## config.mk

```make
export PLATFORM = ihp-sg13g2
export DESIGN_NAME = pkt_fifo_ctrl
export DESIGN_NICKNAME = d
export VERILOG_FILES = /design/src/rtl/pkt_fifo_ctrl.sv
export SDC_FILE = /design/constraint.sdc
export NUM_CORES = 1
export LEC_CHECK = 0
export BUFFER_PORTS_ARGS = -buffer_cell sg13g2_buf_2
export CAP_MARGIN = 20
export CORE_AREA = 25 25 145 148
export CTS_BUF_LIST = sg13g2_buf_4
export DETAILED_ROUTE_END_ITERATION = 12
export DIE_AREA = 0 0 170 173
export GPL_TIMING_DRIVEN = 0
export PLACE_DENSITY = 0.68
export SETUP_SLACK_MARGIN = 0.2
export SLEW_MARGIN = 5
export SYNTH_ARGS = -nofsm -noshare
export SYNTH_HDL_FRONTEND = slang
export SYNTH_SLANG_ARGS = --single-unit
export TNS_END_PERCENT = 100
```

## constraint.sdc

```tcl
create_clock -name clk -period 3.7 [get_ports clk]
set_input_delay 0.555 -clock clk [delete_from_list [all_inputs] [get_ports clk]]
set_output_delay 0.555 -clock clk [all_outputs]
set_load 0.05 [all_outputs]
```

## src/rtl/pkt_fifo_ctrl.sv

```systemverilog
// ---------------------------------------------------------------------------
// PktFifoCtrl : store-and-forward packet FIFO controller
//
// Sits between an upstream packet source and a MAC transmitter and manages
// an external single-clock packet memory. Beats are written at wr_ptr as
// they arrive. They become readable only once the whole packet has arrived
// without error, at which point commit_ptr advances past it. Bad packets
// (in_err on the last beat) and packets larger than the whole memory are
// dropped, and each drop raises drop_pulse for one cycle.
//
// Ports
//   clk, rst             single clock, synchronous active-high reset
//   in_valid/in_ready    upstream handshake; in_data, in_last, in_err payload
//   out_valid/out_ready  downstream handshake; out_data, out_last payload
//   f0_waddr/f0_wdata/f0_write  memory write port (write lands on next edge)
//   f0_raddr/f0_rdata    memory read port (combinational read)
//   pkt_count            committed packets not yet fully read
//   drop_pulse           one-cycle pulse per dropped packet
// ---------------------------------------------------------------------------
module pkt_fifo_ctrl #(
    parameter int DWIDTH = 32,
    parameter int AWIDTH = 8
) (
    input  logic              clk,
    input  logic              rst,
    input  logic              in_valid,
    output logic              in_ready,
    input  logic [DWIDTH-1:0] in_data,
    input  logic              in_last,
    input  logic              in_err,
    output logic              out_valid,
    input  logic              out_ready,
    output logic [DWIDTH-1:0] out_data,
    output logic              out_last,
    output logic [AWIDTH-1:0] f0_waddr,
    output logic [DWIDTH:0]   f0_wdata,
    output logic              f0_write,
    output logic [AWIDTH-1:0] f0_raddr,
    input  logic [DWIDTH:0]   f0_rdata,
    output logic [AWIDTH:0]   pkt_count,
    output logic              drop_pulse
);

    // One extra pointer bit tells a completely full memory apart from an
    // empty one when the address bits are equal.
    localparam logic [AWIDTH:0] DepthWords = {1'b1, {AWIDTH{1'b0}}};

    typedef enum logic {
        WRITE   = 1'b0,
        DISCARD = 1'b1
    } state_e;

    state_e state_q, state_d;

    logic [AWIDTH:0] wrPtr_q, wrPtr_d;
    logic [AWIDTH:0] commitPtr_q, commitPtr_d;
    logic [AWIDTH:0] rdPtr_q, rdPtr_d;
    logic [AWIDTH:0] pktCount_q, pktCount_d;
    logic            dropPulse_q, dropPulse_d;

    logic [AWIDTH:0] usedWords;
    logic            full;
    logic            inFire;
    logic            outFire;
    logic            commitEvt;
    logic            readLastEvt;
    logic            oversize;

    assign usedWords   = wrPtr_q - rdPtr_q;
    assign full        = (usedWords == DepthWords);
    assign inFire      = in_valid && in_ready;
    assign outFire     = out_valid && out_ready;
    // Memory is full and all of it belongs to the packet still arriving:
    // no amount of reading can make room, so the packet has to be dropped.
    assign oversize    = full && (commitPtr_q == rdPtr_q);
    assign commitEvt   = f0_write && in_last && !in_err;
    assign readLastEvt = outFire && out_last;

    // FSM state register.
    always_ff @(posedge clk) begin
        if (rst) begin
            state_q <= WRITE;
        end else begin
            state_q <= state_d;
        end
    end

    // FSM next-state logic.
    always_comb begin
        state_d = state_q;
        case (state_q)
            WRITE:   if (oversize)           state_d = DISCARD;
            DISCARD: if (inFire && in_last)  state_d = WRITE;
            default:                         state_d = WRITE;
        endcase
    end

    // FSM outputs. In DISCARD beats are swallowed without touching memory,
    // so upstream is never stalled there.
    always_comb begin
        in_ready = 1'b1;
        f0_write = 1'b0;
        if (state_q == WRITE) begin
            in_ready = !full;
            f0_write = inFire;
        end
    end

    // Pointer, packet-count and drop bookkeeping. A bad packet rewinds the
    // write pointer to the last commit point so its beats are overwritten by
    // the next packet.
    always_comb begin
        wrPtr_d     = wrPtr_q;
        commitPtr_d = commitPtr_q;
        dropPulse_d = 1'b0;
        if (state_q == WRITE) begin
            if (f0_write) begin
                if (in_last && in_err) begin
                    wrPtr_d     = commitPtr_q;
                    dropPulse_d = 1'b1;
                end else begin
                    wrPtr_d = wrPtr_q + 1'b1;
                    if (in_last) begin
                        commitPtr_d = wrPtr_q + 1'b1;
                    end
                end
            end else if (oversize) begin
                wrPtr_d = commitPtr_q;
            end
        end else if (inFire && in_last) begin
            dropPulse_d = 1'b1;
        end

        rdPtr_d = rdPtr_q + {{AWIDTH{1'b0}}, outFire};

        pktCount_d = pktCount_q;
        case ({commitEvt, readLastEvt})
            2'b10:   pktCount_d = pktCount_q + 1'b1;
            2'b01:   pktCount_d = pktCount_q - 1'b1;
            default: pktCount_d = pktCount_q;
        endcase
    end

    // Datapath registers.
    always_ff @(posedge clk) begin
        if (rst) begin
            wrPtr_q     <= '0;
            commitPtr_q <= '0;
            rdPtr_q     <= '0;
            pktCount_q  <= '0;
            dropPulse_q <= 1'b0;
        end else begin
            wrPtr_q     <= wrPtr_d;
            commitPtr_q <= commitPtr_d;
            rdPtr_q     <= rdPtr_d;
            pktCount_q  <= pktCount_d;
            dropPulse_q <= dropPulse_d;
        end
    end

    // Memory ports. The read side only ever looks below commit_ptr, so a word
    // is always written before it is presented.
    assign f0_waddr             = wrPtr_q[AWIDTH-1:0];
    assign f0_wdata             = {in_last, in_data};
    assign f0_raddr             = rdPtr_q[AWIDTH-1:0];
    assign out_valid            = (rdPtr_q != commitPtr_q);
    assign {out_last, out_data} = f0_rdata;
    assign pkt_count            = pktCount_q;
    assign drop_pulse           = dropPulse_q;

endmodule

```

==> summary.md, run 1 <==
| Metric | Value |
|---|---|
| Status | finished clean |
| Worst slew pin tran | 288.4 ps |
| Internal | between 700 and 800 uW |
| Slew margin rel. | about 88% |
| CTS tree | built |
| Inserted Clock Buffers | 9 |
| Chip Width | around 170 um |
| Synth area leaders | dfrbpq_1 (38%), buf_1 (13%), nor2_1 (7.1%) |
| Die ar. | slightly below 0.03 mm^2 |
| Yosys warns | 1 |
| Register-to-Register Path Depth | 13 |
| FP Rows | 32 |
| Mapped Area | 0.004919 mm^2 |
| Clock power share | 19.0% |
| CP max FO | 8 |
| R2r setup slk | ~1800 ps |
| Max-fanout violation count | 0 |
| Height of the die | ~170 um |
| Peak supply drop | roughly 1.2 mV |
| Routed Antenna Nets | 0 |
| Critical Path Stages | 10 |
| Fmax | between 0.4 and 0.5 GHz |
| Post-CTS Hold Fix Bufs | 0 |
| CP max stage delay | 210 ps |
| GRT Util Overall | around 5.8% |
| Hold/Removal Path Class | reg -> reg |
| Fin. Hold Viols | 0 |
| TNS Setup | 0 ps |
| CP bufs+invs | 6 |
| Clk buf depth | 2 |
| First-pass GRT wire length | 18800 um |
| Seq/Total Area, Yosys | a little under two fifths |
| Sink Count | 38 |
| Cell breakdown of the critical path | buf_8, buf_1, xnor2_1, nand4_1, or4_1, buf_4, and2_1, buf_1, buf_1, buf_2 |
| Maxcap violations | 0 |
| TAP cells | 0 |
| Vias in the first global route | between 2000 and 3000 |
| Pre-CTS setup slack | 1674 ps |
| CTS-repair resized insts | 0 |
| IO buf count | 100 |
| Post-CTS setup buffer count | 0 |
| Layout fillers | roughly 920 |
| Share of cells above drive strength 1 | between 20% and 30% |
| Final Instance Count excl. Fillers | ~530 |
| RD Place Congestion | around 0.66 |
| Drt total wl | roughly 13000 um |
| Distinct cells, synth | 30 |
| Area leader, netlist | dfrbpq_1 |
| Worst reg2reg path endpoint | commitPtr_q[7] |
| CP max-delay cell | or4_1 |
| Setup ws final | 1440 ps |
| RR Startpoint | wrPtr_q[0] |
| Final setup fails | 0 |
| Worst Skew | slightly below 7 ps |
| I/O Pins | 166 |
| H-tree levels | 3 |
| Initial drt markers | 93 |
| Placed insts | a little over 500 |
| Startpoint types | flop |
| NetSw | between 200 and 250 uW |
| GRT Residual Overflow | 0 |
| Root Driver | buf_4 |
| Core ar. | approximately 0.014 mm^2 |
| Area of the multi-input gates | 0.002224 mm^2 |
| Diode count | 0 |
| Worst EP required | 3140 ps |
| Largest net degree at the start of global routing | 9 |
| Most used DFF post-synth | dfrbpq_1 |
| End of the critical path | f0_write |
| Worst Setup SP | wrPtr_q[0] |
| Number of synthesized register bits | 38 |
| Min Tclk post-route | around 2300 ps |
| Final Max Tran Viols | 0 |
| Wirelength per Cell | 24.33 um |
| Crit path DAT | 1710 ps |
| Sequential cell area | ~0.0019 mm^2 |
| Post-DP HPWL | around 11000 um |
| CP endpoint kind | primary output |
| Switching Fraction | between 20% and 30% |
| DR pass1 iterations | 4 |
| # nets final | just under 600 |
| Area growth syn-to-layout | 28.40% |
| Tcrit/Tclk final | around three fifths |
| # DRC | 0 |
| Yosys top cell area share | a little under two fifths |
| Cells after Synth | about 370 |
| Syn avg cell area | roughly 13 um^2 |
| Sequential fraction of design power | approximately 60% |
| Crit path top cell by count | buf_1 |
| Critical setup path kind | reg -> out |
| Pwr/cell area | 153.5 mW/mm^2 |
| Initial Utilization | about 34% |
| Worst-path clk slew | around 40 ps |
| Pleak | 532.6 nW |
| Part of the power in combinational logic | 21.4% |
| RSZ-0062 raised after global routing | no |
| CP delay by family, top | buffers and inverters |
| Clock insertion delay at the later pin of the skew report | 230 ps |
| Detailed-route via count | 2522 |
| Initial antenna violation count | 0 |
| Drt via density | about 4.8 |
[area by class of cell]
cell class,count,share of cell area (%)
plain buffers,99,12.38
clock buffers,9,2.068
clock inverters,2,0.1724
inverters,8,0.6895
multi-input cells,221,35.22
flip-flops and latches,38,29.47
tie cells,38,4.367
repair buffers,111,15.63
[worst min-delay path, stage by stage (launching register included)]
cell and delay (ps):
dfrbpq_1 190, nand2_1 40, a21oi_1 50
[kinds of logic (layout without fill, tap and decap cells)]
| kind of cell | count (synthesis) | in the layout | synth area share [%] |
|---|---|---|---|
| xor+xnor | 36 | 36 | 10.62 |
| mux | 8 | 8 | 2.951 |
| simple gates | 130 | 130 | 22.43 |
| flops | 38 | 38 | 37.85 |
| other cells | 1 | 38 | 0.1476 |
| buf+inv | 107 | 229 | 16.78 |
| compound gates | 47 | 47 | 9.214 |
[layout by cell type (no fill, tap or decap), types with 4 or more instances in the layout]
cell type,n
buf_1,100
mux2_1,8
buf_2,105
and2_1,9
nand2_1,19
nor3_1,8
dfrbpq_1,38
xnor2_1,21
a22oi_1,11
xor2_1,15
nand4_1,8
o21ai_1,8
inv_1,10
a21oi_1,26
nor2_1,48
buf_4,12
nor2b_1,22
nand3_1,4
nand2b_1,4
tiehi,38
[sequential cells by signal (all words and copies together), names as in the netlist]
| name | flops |
|---|---|
| commitPtr_q | 9 |
| drop_pulse | 1 |
| pkt_count | 9 |
| rdPtr_q | 9 |
| state_q | 1 |
| wrPtr_q | 9 |
[per-layer routing]
layer   up-vias  part of all wire (%)  wire length [um]  GRT usage [%]
Metal1     1423                     -                 -              -
Metal4        2                   1.9               246              0
Metal5        -                  0.21                27              0
Metal2     1054                    55              7028          14.73
Metal3       43                    43              5496          9.026
[synthesized netlist by cell type (all sizes together), types with 2 or more instances]
cell type,number
nand2b,4
a21oi,26
nand3,4
nor2b,22
nor2,49
xor2,15
dfrbpq,38
buf,99
a22oi,11
and2,9
a21o,2
nand2,20
o21ai,8
nor3,9
mux2,8
xnor2,21
nand4,8
inv,8
[power by group through the flow]
| stage | Clock (mW) | Combinational (mW) | Sequential (mW) |
|---|---|---|---|
| 2_1_floorplan | 0 | 0.142 | 0.594 |
| 3_3_place_gp | 0 | 0.204 | 0.584 |
| 3_5_place_dp | 0 | 0.209 | 0.585 |
| 4_1_cts | 0.193 | 0.209 | 0.578 |
| 5_1_grt | 0.211 | 0.222 | 0.579 |
| 6_report | 0.184 | 0.207 | 0.578 |
[how the worst min path moves through the flow]
stage	slack, ps	cells past startpoint	startpoint	end
6_report	320	2	commitPtr_q[7]	wrPtr_q[7]
5_1_grt	350	2	commitPtr_q[8]	wrPtr_q[8]
4_1_cts	320	2	commitPtr_q[7]	wrPtr_q[7]
3_5_place_dp	310	2	commitPtr_q[7]	wrPtr_q[7]
3_3_place_gp	320	2	commitPtr_q[7]	wrPtr_q[7]
2_1_floorplan	290	2	commitPtr_q[7]	wrPtr_q[7]
[metrics by stage]
stage                     hold WS [ps]  area (um^2)  total power [mW]  utilization [%]
after floorplan                  293.5         5187            0.7354                -
after global placement           318.4         6095            0.7883            42.16
after detailed placement         312.6         6174            0.7933            42.71
after CTS                        316.7         6316            0.9797            43.69
after global routing             347.9         6316             1.011            43.69
final                            318.0         6316            0.9695            43.69
Note: power is estimated with default switching activity, not from simulation.
==> run 2: changes to the inputs <==
--- a/config.mk
+++ b/config.mk
@@ -12,7 +12,7 @@
 export DETAILED_ROUTE_END_ITERATION = 12
 export DIE_AREA = 0 0 170 173
 export GPL_TIMING_DRIVEN = 0
-export PLACE_DENSITY = 0.68
+export PLACE_DENSITY = 0.7
 export SETUP_SLACK_MARGIN = 0.2
 export SLEW_MARGIN = 5
 export SYNTH_ARGS = -nofsm -noshare
==> constraint.sdc (replaced) <==
create_clock -name clk -period 1.9 [get_ports clk]
set_input_delay 0.285 -clock clk [delete_from_list [all_inputs] [get_ports clk]]
set_output_delay 0.285 -clock clk [all_outputs]
set_load 0.05 [all_outputs]
==> summary.md, run 2 (same netlist as run 1, synthesis figures left out) <==
| Metric | Value |
|---|---|
| Worst EP required | 1620 ps (-1520 ps) |
| Post-DP HPWL | 11180 um (-0.75%) |
| Initial antenna violation count | 0 (unchanged) |
| CTS tree | built |
| Crit path DAT | 1400 ps (-310 ps) |
| CP max stage delay | 240 ps (+30 ps) |
| Core ar. | 0.01446 mm^2 (unchanged) |
| TAP cells | 0 (unchanged) |
| Initial drt markers | 182 (+96%) |
| Min Tclk post-route | ~1700 ps |
| Peak supply drop | 2.730 mV (+140%) |
| Maxcap violations | 0 (unchanged) |
| H-tree levels | 3 (unchanged) |
| Worst-path clk slew | 40 ps (about the same) |
| Fin. Hold Viols | 0 (unchanged) |
| Slew margin rel. | 89.17% (+0.68 points) |
| IO buf count | 100 (unchanged) |
| Final setup fails | 0 (unchanged) |
| Diode count | 0 (unchanged) |
| Detailed-route via count | 2636 (+4.5%) |
| Drt via density | 4.881 (+1.8%) |
| CP bufs+invs | 6 (unchanged) |
| Sink Count | 38 (unchanged) |
| Fmax | approximately 0.59 GHz |
| Height of the die | 173 um (unchanged) |
| GRT Util Overall | 5.849% (+0.050 points) |
| Vias in the first global route | 2628 (-1.4%) |
| Cell breakdown of the critical path | buf_8, buf_16, xnor2_1, nand4_1, or4_1, buf_8, and2_2, buf_8, buf_16, buf_16 |
| FP Rows | 32 (unchanged) |
| CP delay by family, top | buffers and inverters |
| Commonest non-fill, non-tap cell in the layout | buf_1 |
| Detail Route Metal4 WL | 338 um (+37%) |
| Most frequent cells in the layout | buf_1 (108), buf_2 (105), nor2_1 (48), tiehi (38), dfrbpq_1 (27) |
| RD Place Congestion | 0.6272 (-5.1%) |
| Routed Antenna Nets | 0 (unchanged) |
| Wl on Metal2 | 7282 um (+3.6%) |
| Initial Utilization | 34.02% (unchanged) |
| Worst slew pin tran | 271.5 ps (-16.96 ps) |
| Top sig layer | Metal5 |
| Clk buf depth | 2 (unchanged) |
| Pwr/cell area | 290.2 mW/mm^2 (+89%) |
| RSZ-0062 raised after global routing | yes |
| Inserted Clock Buffers | 9 (unchanged) |
| Hold/Removal Path Class | in -> reg |
| Worst Skew | 4.618 ps (-2.141 ps) |
| Wirelength per Cell | 24.24 um (-0.36%) |
| Die ar. | 0.02941 mm^2 (unchanged) |
| Largest net degree at the start of global routing | 9 (unchanged) |
| Status | finished clean |
| Setup ws final | 213.2 ps (-1227 ps) |
| I/O Pins | 166 (unchanged) |
| WL Metal3 | 5439 um (-1.0%) |
| Root Driver | buf_4 |
| CP max FO | 6 (-2) |
| Chip Width | 170 um (unchanged) |
| Max-fanout violation count | 0 (unchanged) |
| # DRC | 0 (unchanged) |
| Startpoint types | flop |
| Pre-CTS setup slack | 29.68 ps (-1644 ps) |
| CP max-delay cell | or4_1 |
| Area growth syn-to-layout | 34.23% |
| GRT Residual Overflow | 0 (unchanged) |
| Drt total wl | 13090 um (+2.3%) |
| First-pass GRT wire length | 19030 um (+1.2%) |
| Total Power | 1.916 mW (+98%) |
| Final Max Tran Viols | 0 (unchanged) |
| Tcrit/Tclk final | around nine tenths |
| CP endpoint kind | primary output |
| TNS Setup | 0 ps (unchanged) |
| Critical setup path kind | reg -> out |
| Clock insertion delay at the later pin of the skew report | 230 ps (about the same) |
| Share of cells above drive strength 1 | 25.93% (+2.7 points) |
| # nets final | 611 (+2.3%) |
| DR pass1 iterations | 4 (unchanged) |
| Pleak | 523.7 nW (-1.7%) |
## run 2: cell types whose count changed in the layout (fill, tap and decap cells not counted)
cell,change
dfrbpq_1,-11
dfrbpq_2,+11
buf_1,+8
buf_16,+3
buf_8,+3
and2_1,-1
and2_2,+1
## run 2: worst paths after layout
| check | from | to | slack, ps | cells after the start |
|---|---|---|---|---|
| setup / recovery | wrPtr_q[0] | f0_write | 210 | 10 |
| hold / removal | rst | pkt_count[6] | 280 | 3 |
| setup reg to reg | wrPtr_q[0] | wrPtr_q[3] | 300 | 13 |
| hold reg to reg | commitPtr_q[7] | wrPtr_q[7] | 330 | 2 |
## run 2: metrics by stage
| step | area, um^2 | util [%] | hold WS (ps) | std cells |
|---|---|---|---|---|
| floorplan | 5187 | - | 293.5 | 404 |
| CTS | 6477 | 44.80 | 260.4 | 530 |
| detailed placement | 6174 | 42.71 | 325.2 | 515 |
| global route | 6603 | 45.67 | 255.3 | 540 |
| global placement | 6095 | 42.16 | 318.0 | 504 |
| finish | 6603 | 45.67 | 277.3 | 540 |
## run 2: metal layers
| layer | global-route usage (%) | up-vias |
|---|---|---|
| Metal5 | 0 | - |
| Metal4 | 0 | 2 |
| Metal3 | 8.835 | 49 |
| Metal2 | 15.20 | 1138 |
| Metal1 | - | 1447 |
## run 2: timing repair
| action | in CTS | in global routing |
|---|---|---|
| cloned | 0 | 0 |
| endpoints found under the hold margin | 0 | 0 |
| endpoints found under the setup margin | 18 | 23 |
| setup buffers | 4 | 10 |
| hold buffers | 0 | 0 |
| gates resized for setup | 22 | 10 |
| pin swaps | 1 | 2 |
## run 2: report_power, final
part | internal (mW) | switching [mW]
registers | 1.11 | 0.0174
logic | 0.154 | 0.277
clock network | 0.177 | 0.181
## run 2: cell type report
class	instances	area, um^2
Clock buffer	9	130.6
Fill cell	904	7855
Timing Repair Buffer	125	1227
Buffer	99	807.4
Clock inverter	2	10.89
Sequential cell	38	1882
Multi-Input combinational cell	221	2226
Tie cell	38	275.8
Inverter	8	43.55
## run 2: tightest hold or removal path: stages
cell and delay [ps]:
buf_8 50, nor2_1 30, mux2_1 110
==> run 3: changes to the inputs <==
--- a/config.mk
+++ b/config.mk
@@ -11,7 +11,7 @@
 export CTS_BUF_LIST = sg13g2_buf_4
 export DETAILED_ROUTE_END_ITERATION = 12
 export DIE_AREA = 0 0 170 173
-export GPL_TIMING_DRIVEN = 0
+export GPL_TIMING_DRIVEN = 1
 export PLACE_DENSITY = 0.7
 export SETUP_SLACK_MARGIN = 0.2
 export SLEW_MARGIN = 5
==> summary.md, run 3 (same netlist as run 1, synthesis figures left out) <==
| Metric | Value |
|---|---|
| Status | finished clean |
| IO buf count | 37 (-63%) |
| Drt via density | 5.563 (+14%) |
| Wirelength per Cell | 24.27 um (+0.10%) |
| CP max FO | 7 (+1) |
| Final Max Tran Viols | 0 (unchanged) |
| Initial antenna violation count | 0 (unchanged) |
| Layout fillers | 968 (+7.1%) |
| Vias in the first global route | 2117 (-19%) |
| Height of the die | 173 um (unchanged) |
| Largest net degree at the start of global routing | 9 (unchanged) |
| Fin Hold WS | 324.4 ps (+47.18 ps) |
| Cell breakdown of the critical path | xnor2_1, nand4_1, or4_1, and2_2, buf_2 |
| Startpoint types | flop |
| Initial Utilization | 34.02% (unchanged) |
| Routed Antenna Nets | 0 (unchanged) |
| Inserted Clock Buffers | 9 (unchanged) |
| Root Driver | buf_4 |
| GRT Residual Overflow | 0 (unchanged) |
| First-pass GRT wire length | 13950 um (-27%) |
| TAP cells | 0 (unchanged) |
| Die ar. | 0.02941 mm^2 (unchanged) |
| Fin. Hold Viols | 0 (unchanged) |
| # nets final | 442 (-28%) |
| Post-DP HPWL | 7305 um (-35%) |
| Most frequent cells in the layout | nor2_1 (48), buf_2 (39), tiehi (38), dfrbpq_1 (32), a21oi_1 (26) |
| Diode count | 0 (unchanged) |
| # DRC | 0 (unchanged) |
| Worst slew pin tran | 273.5 ps (+1.967 ps) |
| CP max-delay cell | or4_1 |
| Area growth syn-to-layout | 2.398% |
| Pwr/cell area | 331.7 mW/mm^2 (+14%) |
| Chip Width | 170 um (unchanged) |
| Hold/Removal Path Class | in -> reg |
| Detailed-route via count | 2064 (-22%) |
| Clock insertion delay at the later pin of the skew report | 230 ps (about the same) |
| Clk buf depth | 2 (unchanged) |
| FP Rows | 32 (unchanged) |
| Worst Skew | 6.076 ps (+1.458 ps) |
| Fmax | 0.6269 GHz (+5.7%) |
| Worst-path clk slew | 40 ps (about the same) |
| Crit path DAT | 1310 ps (-90 ps) |
| Min Tclk post-route | 1595 ps (-91.64 ps) |
| CP endpoint kind | primary output |
| RSZ-0062 raised after global routing | no |
| Max-fanout violation count | 0 (unchanged) |
| Util after Layout | 34.84% (-11 points) |
| Share of cells above drive strength 1 | 15.90% (-10 points) |
| Tcrit/Tclk final | 83.96% (-4.8 points) |
| Maxcap violations | 0 (unchanged) |
| RD Place Congestion | 0.4827 (-23%) |
| I/O Pins | 166 (unchanged) |
| Final setup fails | 0 (unchanged) |
| Initial drt markers | 90 (-51%) |
| Core ar. | 0.01446 mm^2 (unchanged) |
| Critical setup path kind | reg -> out |
| Commonest non-fill, non-tap cell in the layout | nor2_1 |
| Pleak | 602.5 nW (+15%) |
| Peak supply drop | 2.104 mV (-23%) |
| CTS tree | built |
| GRT Util Overall | 4.217% (-1.6 points) |
| DR pass1 iterations | 4 (unchanged) |
| Drt total wl | 9004 um (-31%) |
| H-tree levels | 3 (unchanged) |
| Slew margin rel. | 89.09% (about the same) |
| CP max stage delay | 260 ps (+20 ps) |
| Sink Count | 38 (unchanged) |
| TNS Setup | 0 ps (unchanged) |
| Worst EP required | 1620 ps (about the same) |
==> run 3: cell count changes in the layout (fill, tap and decap cells not counted), sizes merged <==
cell	before	now
buf	233	64
==> run 3: repair_timing <==
action	in CTS	in global routing
endpoints found under the setup margin	1	7
pin swaps	1	2
setup buffers	1	2
gates resized for setup	0	7
hold buffers	0	0
==> run 3: path summary, 6_finish.rpt <==
| kind | from | end | slack [ps] | cells past startpoint |
|---|---|---|---|---|
| max | rdPtr_q[7] | f0_write | 300 | 5 |
| min | out_ready | rdPtr_q[0] | 320 | 4 |
| max reg2reg | rdPtr_q[7] | pkt_count[8] | 310 | 8 |
| min reg2reg | commitPtr_q[3] | wrPtr_q[3] | 340 | 2 |
==> run 3: worst max-delay path: cells and delay by family, from the launching register on <==
| family | cells | cell delay [ps] |
|---|---|---|
| buffers and inverters | 1 | 150 |
| XOR/XNOR | 1 | 120 |
| flip-flops | 1 | 250 |
| AND/OR/NAND/NOR | 3 | 560 |
==> run 3: layer usage <==
metal | GRT usage (%) | wire length (um) | share of wire (%) | up-vias
Metal1 | - | - | - | 1112
Metal2 | 10.53 | 4937 | 55 | 898
Metal3 | 6.585 | 3881 | 43 | 54
Metal4 | 0.1499 | 185 | 2.1 | 0
Metal5 | 0 | 0 | 0 | -
==> run 3: per-stage QoR <==
step	setup slack (ps)	cells	instance area [um^2]	power, mW
floorplan	426.4	404	5187	1.432
global placement	302.7	357	4852	1.327
detailed placement	295.6	357	4852	1.329
CTS	220.6	369	5002	1.686
global route	174.5	371	5037	1.740
finish	304.9	371	5037	1.671
==> run 3: area by class of cell <==
cell class	count	area (um^2)	share of cell area, %
clock buffer	9	130.6	2.594
timing repair buffer	55	477.2	9.474
multi-input combinational	221	2226	44.20
tie	38	275.8	5.476
sequential	38	1872	37.18
inverter	8	43.55	0.8646
clock inverter	2	10.89	0.2161
==> run 3: power by group <==
group | switching, mW | internal (mW)
Sequential | 0.0168 | 1.11
Combinational | 0.127 | 0.0651
Clock | 0.176 | 0.176
